## src/rtl/button_press_classifier.sv

```systemverilog
// Push-button front end: synchronise, debounce, then classify each
// debounced press as short (1) or long (2) with a one-cycle event.
module button_press_classifier #(
  parameter int DEBOUNCE = 2,
  parameter int LONG     = 10
) (
  input  logic       clk,
  input  logic       reset,
  input  logic       btn_raw,
  output logic [1:0] buttonState,
  output logic       btn_level
);

  localparam int DW = (DEBOUNCE > 1) ? $clog2(DEBOUNCE) : 1;
  localparam int HW = $clog2(LONG);
  localparam logic [DW-1:0] DB_MAX   = DW'(DEBOUNCE - 1);
  localparam logic [HW-1:0] HOLD_MAX = HW'(LONG - 1);
  localparam logic [HW-1:0] HOLD_ONE = HW'(1);

  typedef enum logic [1:0] {
    IDLE,
    HELD,
    WAIT_REL
  } state_t;

  logic          s1_q;
  logic          s2_q;
  logic [DW-1:0] db_cnt_q;
  logic [HW-1:0] hold_q;
  state_t        state_q;

  always_ff @(posedge clk) begin
    if (!reset) begin
      s1_q <= 1'b0;
      s2_q <= 1'b0;
    end else begin
      s1_q <= btn_raw;
      s2_q <= s1_q;
    end
  end

  // Count resets whenever the synced level agrees with the accepted one.
  always_ff @(posedge clk) begin
    if (!reset) begin
      btn_level <= 1'b0;
      db_cnt_q  <= '0;
    end else if (s2_q != btn_level) begin
      if (db_cnt_q == DB_MAX) begin
        btn_level <= s2_q;
        db_cnt_q  <= '0;
      end else begin
        db_cnt_q <= db_cnt_q + 1'b1;
      end
    end else begin
      db_cnt_q <= '0;
    end
  end

  always_ff @(posedge clk) begin
    if (!reset) begin
      state_q     <= IDLE;
      hold_q      <= '0;
      buttonState <= 2'd0;
    end else begin
      buttonState <= 2'd0;
      unique case (state_q)
        IDLE: begin
          if (btn_level) begin
            state_q <= HELD;
            hold_q  <= HOLD_ONE;
          end
        end
        HELD: begin
          if (!btn_level) begin
            state_q     <= IDLE;
            hold_q      <= '0;
            buttonState <= 2'd1;
          end else if (hold_q == HOLD_MAX) begin
            state_q     <= WAIT_REL;
            buttonState <= 2'd2;
          end else begin
            hold_q <= hold_q + 1'b1;
          end
        end
        WAIT_REL: begin
          if (!btn_level) begin
            state_q <= IDLE;
            hold_q  <= '0;
          end
        end
        default: begin
          state_q <= IDLE;
          hold_q  <= '0;
        end
      endcase
    end
  end

endmodule

```

## config.mk

```make
export PLATFORM = asap7
export DESIGN_NAME = button_press_classifier
export DESIGN_NICKNAME = d
export VERILOG_FILES = /design/src/rtl/button_press_classifier.sv
export SDC_FILE = /design/constraint.sdc
export NUM_CORES = 1
export LEC_CHECK = 0
export ABC_AREA = 1
export BUFFER_PORTS_ARGS = -buffer_cell BUFx2_ASAP7_75t_R
export CAP_MARGIN = 10
export CORE_MARGIN = 1.2
export CORE_UTILIZATION = 30
export CORNER = TC
export DETAILED_ROUTE_END_ITERATION = 16
export SLEW_MARGIN = 20
export SYNTH_ARGS = -nofsm -noshare
export SYNTH_HDL_FRONTEND = slang
export SYNTH_SLANG_ARGS = --single-unit
```

## constraint.sdc

```tcl
# times in ps, capacitances in fF
create_clock -name clk -period 530 [get_ports clk]
set_input_delay 106 -clock clk [delete_from_list [all_inputs] [get_ports clk]]
set_output_delay 106 -clock clk [all_outputs]
set_load 2 [all_outputs]
```

==> run metrics, run 1 <==
M4 wire length=10 um; sequential share of the synthesized area=38.3%; Skew-Pair Late Insertion Delay=41 ps; fin crit share=around 53%; Yosys reg bits=12; Reg area=~3.5 um2; Seq pwr share=60.0%; Combinational Power Share=10.8%; CTS clk-pin slew, worst paths=22 ps; 1st-pass router iterations=1; number of global-route vias before repair=516; # Post-CTS Setup Buffers=0; GRT Total Usage=2.87%; Die Height=7.92 um; Tmin final=281 ps; Top Ports=6; Core ar.=28.0 um2; initial core utilization=32.7%; Filler cells=153; setup TNS=0 ps; Setup-failing EPs final=0; CP max stage cell=DFFHQNx1; hold crit path type=reg2reg; WP data required=424 ps; global-route wire length before repair=219 um; Syn Std Cell Area=around 9.1 um2; R2R setup slack=298 ps; DIE AREA=62.7 um2; worst ir drop on vdd=about 1.6 mV; Adder-Cell Fraction of Synth Area=0%; share of the synthesized area in the top cell type=approximately two fifths; area leader, netlist=DFFHQNx1; Worst-Margin Slew=82.7 ps; post-route antenna net violation count=0; routed len/inst=1.08 um; H-tree Lvls=1; crit-path max FO=6; M2 WL=56 um; largest net degree at the start of global routing=10; simple-gate area share of the yosys netlist=approximately 27%; Multi-input gate area=4.74 um2; clock sink count=12; CTS tree=done; number of gates resized after cts=0; CTS Root Cell=BUFx2; Max Buffers Root-to-Sink=2; Netlist cell types=21; Max Slew Vio Count=0; Mapped Nets=between 70 and 80; xor/xnor share of the synthesized area=1.75%; P per Cell Area=4530 nW/um2; hold-fix buffers at CTS=0; CP Class=reg2out; layout cell share with drive strength beyond 1=between 30% and 40%; WL final=124 um; CTS Buf Count=3; Critical Path Start Type=register; area added between synthesis and finish=16.1%; leakage=slightly below 9 nW; WP buf/inv=2; Int Power=0.0357 mW; average cell area after synthesis=0.129 um2; Chip Width=7.92 um; Worst setup EP type=output port; max incr delay on CP=88 ps; clock share of power=29.3%; critical path cell sequence=INVx4 > BUFx2; nets=82; Psw=0.0124 mW; FMAX=approximately 3600 MHz; Top delay family on crit path=flip-flops; Clock Skews=approximately 3.4 ps; switching fraction of total power=between 20% and 30%; Rel. slew slack=74.2%; most frequent cells in the layout=12 x DFFHQNx1, 8 x INVx1, 8 x NAND2x1, 8 x BUFx2, 7 x OAI21x1; largest family of logic cells by synthesized area=simple AND/OR/NAND/NOR gates; IO Port Bufs=5; commonest non-fill, non-tap cell in the layout=DFFHQNx1; M3 Routed Length=54 um; RSZ-0062 raised after global routing=no; Detailed Place HPWL=~97 um; total gr overflow=0; diode count=0; Via-to-Cell Ratio=5.08; DR iter-0 viols=0; Syn Inst Count=71; Final Hold Fails=0; drc violations=0; Yosys warnings=1; dominant cells by area after synthesis=DFFHQNx1 38%, OAI21x1 8.9%, AOI21x1 7.7%; max-cap viol count=0; RePlAce Congestion=between 0.4 and 0.5; via count=roughly 580; Util after Layout=37.9%; Compound-Gate Fraction of Synth Area=22.6%; standard-cell rows=19; outcome=finished clean; Critical Path AT=~170 ps
[logic make-up (layout without fill, tap and decap cells)]
group / after synthesis / in the layout
buffers and inverters: 15 / 21
AOI/OAI and AO/OA: 18 / 18
xor gates and xnor gates: 1 / 1
and+or+nand+nor: 25 / 25
DFF: 12 / 12
[registers in the layout, summed over array words and instances (netlist names)]
name and count:
s1_q 1, buttonState 2, btn_level 1, s2_q 1
db_cnt_q 1, hold_q 4, state_q 2
[through the flow]
step	setup WS (ps)	cell area (um2)	std cells	power (mW)	hold slack (ps)
2_1_floorplan	320	9.14	71	0.0347	48.9
3_3_place_gp	300	10.4	112	0.0351	49.5
3_5_place_dp	297	10.4	112	0.0351	50.0
4_1_cts	249	10.6	115	0.0484	49.7
5_1_grt	242	10.6	115	0.0497	51.8
6_report	249	10.6	115	0.0481	49.2
[synthesized netlist by cell type]
| cell | count |
|---|---|
| NAND2x1 | 8 |
| OAI21x1 | 7 |
| NAND3x1 | 1 |
| NOR2x2 | 3 |
| BUFx2 | 1 |
| AND4x1 | 1 |
| INVx1 | 8 |
| NAND2x2 | 1 |
| OA21x2 | 2 |
| AND2x2 | 3 |
| AOI21x1 | 6 |
| OR3x1 | 1 |
| XNOR2x2 | 1 |
| INVx4 | 1 |
| NOR2x1 | 6 |
| BUFx6f | 1 |
| OA211x2 | 3 |
| AND3x1 | 1 |
| INVx2 | 3 |
| INVx3 | 1 |
| DFFHQNx1 | 12 |
[layer usage]
metal | part of all wire (%) | global-route usage (%) | vias up
M7 | 0 | 0 | -
M6 | 0 | 0 | 0
M5 | 2.4 | 0.980 | 0
M4 | 8.1 | 1.98 | 6
M3 | 44 | 4.95 | 20
M2 | 45 | 6.30 | 322
M1 | - | - | 236
[cell type report]
type | instances | area share (%)
flip-flops and latches | 12 | 33.0
well taps | 38 | 10.4
multi-input cells | 44 | 44.6
clock buffers | 3 | 2.06
repair buffers | 5 | 3.43
inverters | 13 | 6.46
[power groups by stage]
| stage | Sequential (mW) | Clock, mW | Combinational (mW) |
|---|---|---|---|
| 2_1_floorplan | 0.0295 | 0 | 0.00518 |
| 3_3_place_gp | 0.0299 | 0 | 0.00520 |
| 3_5_place_dp | 0.0299 | 0 | 0.00521 |
| 4_1_cts | 0.0288 | 0.0144 | 0.00522 |
| 5_1_grt | 0.0288 | 0.0154 | 0.00549 |
| 6_report | 0.0288 | 0.0141 | 0.00517 |
[worst paths after layout]
| path | startpoint | to | cells past startpoint |
|---|---|---|---|
| setup reg to reg | btn_level$_SDFFE_PN0P_ | hold_q[0]$_SDFFE_PN0P_ | 6 |
| setup / recovery | btn_level$_SDFFE_PN0P_ | btn_level | 2 |
| hold / removal | s1_q$_SDFF_PN0_ | s2_q$_SDFF_PN0_ | 1 |
| hold reg to reg | s1_q$_SDFF_PN0_ | s2_q$_SDFF_PN0_ | 1 |
[worst reg2reg max path, stage by stage, from the launching register on]
cell      delay [ps]
DFFHQNx1          88
NOR2x2            29
NAND2x2           30
INVx2             13
AOI21x1           28
NAND2x1           17
AOI21x1           14
(Power assumes the default switching activity.)
==> run 2, diff against run 1 <==
--- a/config.mk
+++ b/config.mk
@@ -5,7 +5,7 @@
 export SDC_FILE = /design/constraint.sdc
 export NUM_CORES = 1
 export LEC_CHECK = 0
-export ABC_AREA = 1
+export ABC_AREA = 0
 export BUFFER_PORTS_ARGS = -buffer_cell BUFx2_ASAP7_75t_R
 export CAP_MARGIN = 10
 export CORE_MARGIN = 1.2
==> constraint.sdc (replaced) <==
# times in ps, capacitances in fF
create_clock -name clk -period 290 [get_ports clk]
set_input_delay 58 -clock clk [delete_from_list [all_inputs] [get_ports clk]]
set_output_delay 58 -clock clk [all_outputs]
set_load 2 [all_outputs]
==> run metrics, run 2 <==
M4 wire length=around 7 um; Seq pwr share=56.1%; number of global-route vias before repair=between 400 and 500; total gr overflow=0; WL final=108 um; clock sink count=12; Max Slew Vio Count=0; H-tree Lvls=1; layout cell share with drive strength beyond 1=around 37%; commonest non-fill, non-tap cell in the layout=DFFHQNx1; area leader, netlist=DFFHQNx1; top post-synthesis cells by count=12 x DFFHQNx1, 9 x INVx1, 7 x AND3x1, 5 x OA211x2; # Post-CTS Setup Buffers=0; Worst setup EP type=output port; average cell area after synthesis=0.136 um2; M2 WL=about 42 um; drc violations=0; Mapped Nets=58; Top Ports=6; sequential share of the synthesized area=46.7%; leakage=about 7.7 nW; initial core utilization=33.2%; Netlist cell types=21; Critical Path AT=169 ps; Via-to-Cell Ratio=4.70; fin crit share=78.2%; Final Instance Area=approximately 9 um2; Rel. slew slack=77.5%; Reg area=3.50 um2; M3 Routed Length=around 54 um; Chip Width=7.40 um; Tmin final=227 ps; CTS tree=done; FMAX=4410 MHz; most numerous cell in the Yosys netlist=DFFHQNx1; CP max stage cell=DFFHQNx1; Die Height=7.40 um; Final Hold Fails=0; max incr delay on CP=83 ps; dominant cells by area after synthesis=DFFHQNx1 47%, AND3x1 8.2%, OA211x2 7.8%; Skew-Pair Late Insertion Delay=41 ps; number of gates resized after cts=0; clock share of power=35.9%; Hold WS=32.9 ps; Detailed Place HPWL=roughly 73 um; critical path cell sequence=INVx4 > BUFx2; most frequent cells in the layout=12 x DFFHQNx1, 9 x INVx1, 8 x BUFx2, 7 x AND3x1, 5 x OA211x2; RePlAce Congestion=0.451; Critical Path Start Type=register; DIE AREA=54.7 um2; number of flip-flops in the largest register=4; CTS Root Cell=BUFx2; diode count=0; Filler cells=116; biggest regs=hold_q (4), buttonState (2), state_q (2); GRT Total Usage=under 10%; Core ar.=22.6 um2; largest net degree at the start of global routing=16; post-route antenna net violation count=0; Setup-failing EPs final=0; RSZ-0062 raised after global routing=no; 1st-pass router iterations=3; via count=451; Syn Inst Count=55; Syn Std Cell Area=7.49 um2; Multi-input gate area=3.30 um2; crit-path max FO=6; P per Cell Area=roughly 10,000 nW/um2; Top FF cell, synth=DFFHQNx1; routed len/inst=1.13 um; largest register by flop count=hold_q; setup TNS=0 ps; Yosys warnings=1; hold crit path type=in2reg; Yosys reg bits=12; area added between synthesis and finish=19.7%; IO Port Bufs=5; Placed Area=~8.6 um2; CTS Buf Count=3; Clock Skews=2.46 ps; share of the synthesized area in the top cell type=46.7%; hold-fix buffers at CTS=0; switching fraction of total power=23.2%; WP data required=232 ps; CP Class=reg2out; max-cap viol count=0; standard-cell rows=17; global-route wire length before repair=184 um; DR top layer=M5; DR iter-0 viols=49; Max Buffers Root-to-Sink=2; share of flip-flops with an asynchronous set or reset=0%; outcome=finished clean; CTS clk-pin slew, worst paths=23 ps; worst ir drop on vdd=2.97 mV; Combinational Power Share=approximately 8%; Int Power=0.0716 mW; Psw=roughly 0.022 mW; Worst-Margin Slew=71.9 ps; nets=66
[run 2: changes by cell type after synthesis, sizes merged, moves of 2 or more]
cell / change
AND3: +7
AND4: +2
AOI21: -6
INV: -3
NAND2: -8
NOR2: -8
OA211: +2
OAI21: -7
[run 2: metal layers]
layer | up-vias | GRT usage (%)
M1 | 202 | -
M2 | 230 | 5.43
M3 | 14 | 5.51
M4 | 5 | 1.67
M5 | 0 | 1.64
M6 | 0 | 0
M7 | - | 0
[run 2: cell families (layout without fill, tap and decap cells)]
| family | count (synthesis) | in the layout | share of synthesized area, % |
|---|---|---|---|
| xor gates and xnor gates | 2 | 2 | 4.47 |
| and+or+nand+nor | 20 | 20 | 26.3 |
| DFF | 12 | 12 | 46.7 |
| buffers and inverters | 12 | 19 | 9.34 |
| AOI/OAI and AO/OA | 9 | 9 | 13.2 |
[run 2: power groups by stage]
stage                     clock network (mW)  registers (mW)  logic (mW)
after global placement                     0          0.0543     0.00751
after CTS                             0.0339          0.0523     0.00754
final                                 0.0335          0.0523     0.00753
after global routing                  0.0357          0.0524     0.00799
after detailed placement                   0          0.0543     0.00744
after floorplan                            0          0.0542     0.00610
[run 2: path summary, 6_finish.rpt]
kind         slack (ps)  depth (start not counted)                    from                endpoint
min                  33                          2                 btn_raw         s1_q$_SDFF_PN0_
max reg2reg          84                          4  btn_level$_SDFFE_PN0P_  hold_q[1]$_SDFFE_PN0P_
min reg2reg          60                          1     db_cnt_q$_SDFF_PP0_     db_cnt_q$_SDFF_PP0_
max                  63                          2  btn_level$_SDFFE_PN0P_               btn_level
[run 2: layout make-up]
| class | count | share of cell area [%] |
|---|---|---|
| repair buffers | 5 | 4.07 |
| clock buffers | 4 | 3.74 |
| well taps | 34 | 11.1 |
| flip-flops and latches | 12 | 39.0 |
| multi-input cells | 31 | 36.7 |
| inverters | 10 | 5.37 |
[run 2: stage by stage]
stage | util, % | setup WS, ps | std cells | power, mW
5_1_grt | 39.8 | 54.8 | 96 | 0.0961
6_report | 39.8 | 63.1 | 96 | 0.0933
2_1_floorplan | - | 92.8 | 55 | 0.0603
3_3_place_gp | 38.3 | 86.6 | 92 | 0.0618
3_5_place_dp | 38.3 | 86.7 | 92 | 0.0618
4_1_cts | 39.8 | 61.0 | 96 | 0.0937
[run 2: critical path, delay by kind of cell (launching register included)]
family / cells / cell delay, ps
buf+inv: 2 / 44
flops: 1 / 83
==> run 3, diff against run 2 <==
--- a/config.mk
+++ b/config.mk
@@ -5,7 +5,7 @@
 export SDC_FILE = /design/constraint.sdc
 export NUM_CORES = 1
 export LEC_CHECK = 0
-export ABC_AREA = 0
+export ABC_AREA = 1
 export BUFFER_PORTS_ARGS = -buffer_cell BUFx2_ASAP7_75t_R
 export CAP_MARGIN = 10
 export CORE_MARGIN = 1.2
==> constraint.sdc (replaced) <==
# times in ps, capacitances in fF
create_clock -name clk -period 230 [get_ports clk]
set_input_delay 46 -clock clk [delete_from_list [all_inputs] [get_ports clk]]
set_output_delay 46 -clock clk [all_outputs]
set_load 2 [all_outputs]
==> run metrics, run 3 (synthesized netlist as in run 1, its figures left out) <==
setup TNS=0 ps; largest register by flop count=hold_q; CTS tree=done; Detailed Place HPWL=about 110 um; Final Hold Fails=0; H-tree Lvls=1; Final Instance Area=11.4 um2; IO Port Bufs=5; number of gates resized after cts=0; post-route antenna net violation count=0; leakage=10.6 nW; CP max stage cell=DFFHQNx1; commonest non-fill, non-tap cell in the layout=DFFHQNx1; Chip Width=~7.9 um; clock sink count=12; CP Class=reg2out; Pwr Total=0.121 mW; standard-cell rows=19; WP buf/inv=2; HP Start=btn_raw; Util after Layout=40.9%; critical path cell sequence=INVx4 > BUFx2; WL final=about 130 um; most frequent cells in the layout=12 x DFFHQNx1, 8 x INVx1, 8 x NAND2x1, 8 x BUFx2, 8 x BUFx3; biggest regs=hold_q (4), buttonState (2), state_q (2); diode count=0; total gr overflow=0; CTS clk-pin slew, worst paths=roughly 23 ps; Worst setup EP type=output port; area added between synthesis and finish=25.0%; nets=90; Int Power=around 0.09 mW; Skew-Pair Late Insertion Delay=41 ps; initial core utilization=32.7%; crit-path max FO=5; worst ir drop on vdd=5.84 mV; max incr delay on CP=84 ps; drc violations=0; Die Height=7.92 um; RSZ-0062 raised after global routing=no; Max Buffers Root-to-Sink=2; CTS Root Cell=BUFx2; Rel. slew slack=between 70% and 80%; WP data required=184 ps; number of flip-flops in the largest register=4; RePlAce Congestion=roughly 0.45; Placed Area=11.1 um2; Worst Hold Depth=2; worst-case reg-to-reg path depth=6; Setup-failing EPs final=0; Max Slew Vio Count=0; FF-to-FF End=hold_q[3]$_SDFFE_PN0P_; Critical Path Start Type=register; switching fraction of total power=about a quarter; fin crit share=between 90% and 100%; outcome=finished clean; DIE AREA=62.7 um2; FMAX=between 4000 and 5000 MHz; Combinational Power Share=11.1%; hold endpoint=s1_q$_SDFF_PN0_; hold-fix buffers at CTS=0; routed len/inst=between 1 and 1.5 um; hold crit path type=in2reg; Core ar.=28.0 um2; max-cap viol count=0; Clock Skews=3.05 ps; R2R setup slack=19 ps; global-route wire length before repair=around 230 um; number of global-route vias before repair=roughly 570; # Post-CTS Setup Buffers=0; CTS Buf Count=3; clock share of power=about 34%; P per Cell Area=around 11,000 nW/um2; via count=555; 1st-pass router iterations=2; Seq pwr share=54.4%; Top delay family on crit path=flip-flops; Via-to-Cell Ratio=4.48; DR iter-0 viols=5; Critical Path AT=170 ps; largest net degree at the start of global routing=10; Worst-Margin Slew=74.0 ps; Top Ports=6; Tmin final=around 220 ps; Psw=around 0.030 mW; layout cell share with drive strength beyond 1=slightly above 40%; GRT Total Usage=around 3%; r2r startpoint=btn_level$_SDFFE_PN0P_
[run 3: power groups by stage]
stage | clock network, mW | registers [mW] | logic (mW)
2_1_floorplan | 0 | 0.0679 | 0.0119
4_1_cts | 0.0426 | 0.0660 | 0.0137
5_1_grt | 0.0446 | 0.0661 | 0.0143
3_5_place_dp | 0 | 0.0686 | 0.0136
6_report | 0.0417 | 0.0660 | 0.0135
3_3_place_gp | 0 | 0.0685 | 0.0135
[run 3: layout make-up]
class | instances | area, um2
Fill cell | 145 | 16.5
Clock buffer | 4 | 0.335
Tap cell | 38 | 1.11
Sequential cell | 12 | 3.50
Multi-Input combinational cell | 44 | 4.74
Timing Repair Buffer | 13 | 1.06
Inverter | 13 | 0.685
[run 3: worst max path at each step]
stage | cells after the start | to | start | slack (ps)
floorplan | 7 | hold_q[0]$_SDFFE_PN0P_ | state_q[1]$_SDFFE_PN0P_ | 20
global placement | 6 | hold_q[1]$_SDFFE_PN0P_ | btn_level$_SDFFE_PN0P_ | 20
detailed placement | 6 | hold_q[3]$_SDFFE_PN0P_ | btn_level$_SDFFE_PN0P_ | 16
CTS | 2 | btn_level | btn_level$_SDFFE_PN0P_ | 12
global route | 2 | btn_level | btn_level$_SDFFE_PN0P_ | 6
finish | 2 | btn_level | btn_level$_SDFFE_PN0P_ | 14
[run 3: metal layers]
layer | share of wire (%) | global-route usage, % | vias to the layer above | wire [um]
M4 | 7.2 | 2.12 | 4 | 9
M3 | 49 | 5.89 | 10 | 61
M1 | - | - | 253 | -
M6 | 0 | 0 | 0 | 0
M2 | 42 | 6.00 | 288 | 52
M7 | 0 | 0 | - | 0
M5 | 0.80 | 0.630 | 0 | 1
[run 3: through the flow]
step           setup slack (ps)  hold WS [ps]  cells
2_1_floorplan              20.0          48.9     71
3_3_place_gp               20.2          50.4    120
3_5_place_dp               16.3          50.2    120
4_1_cts                    12.4          20.0    124
5_1_grt                    6.40          18.2    124
6_report                   13.9          21.0    124
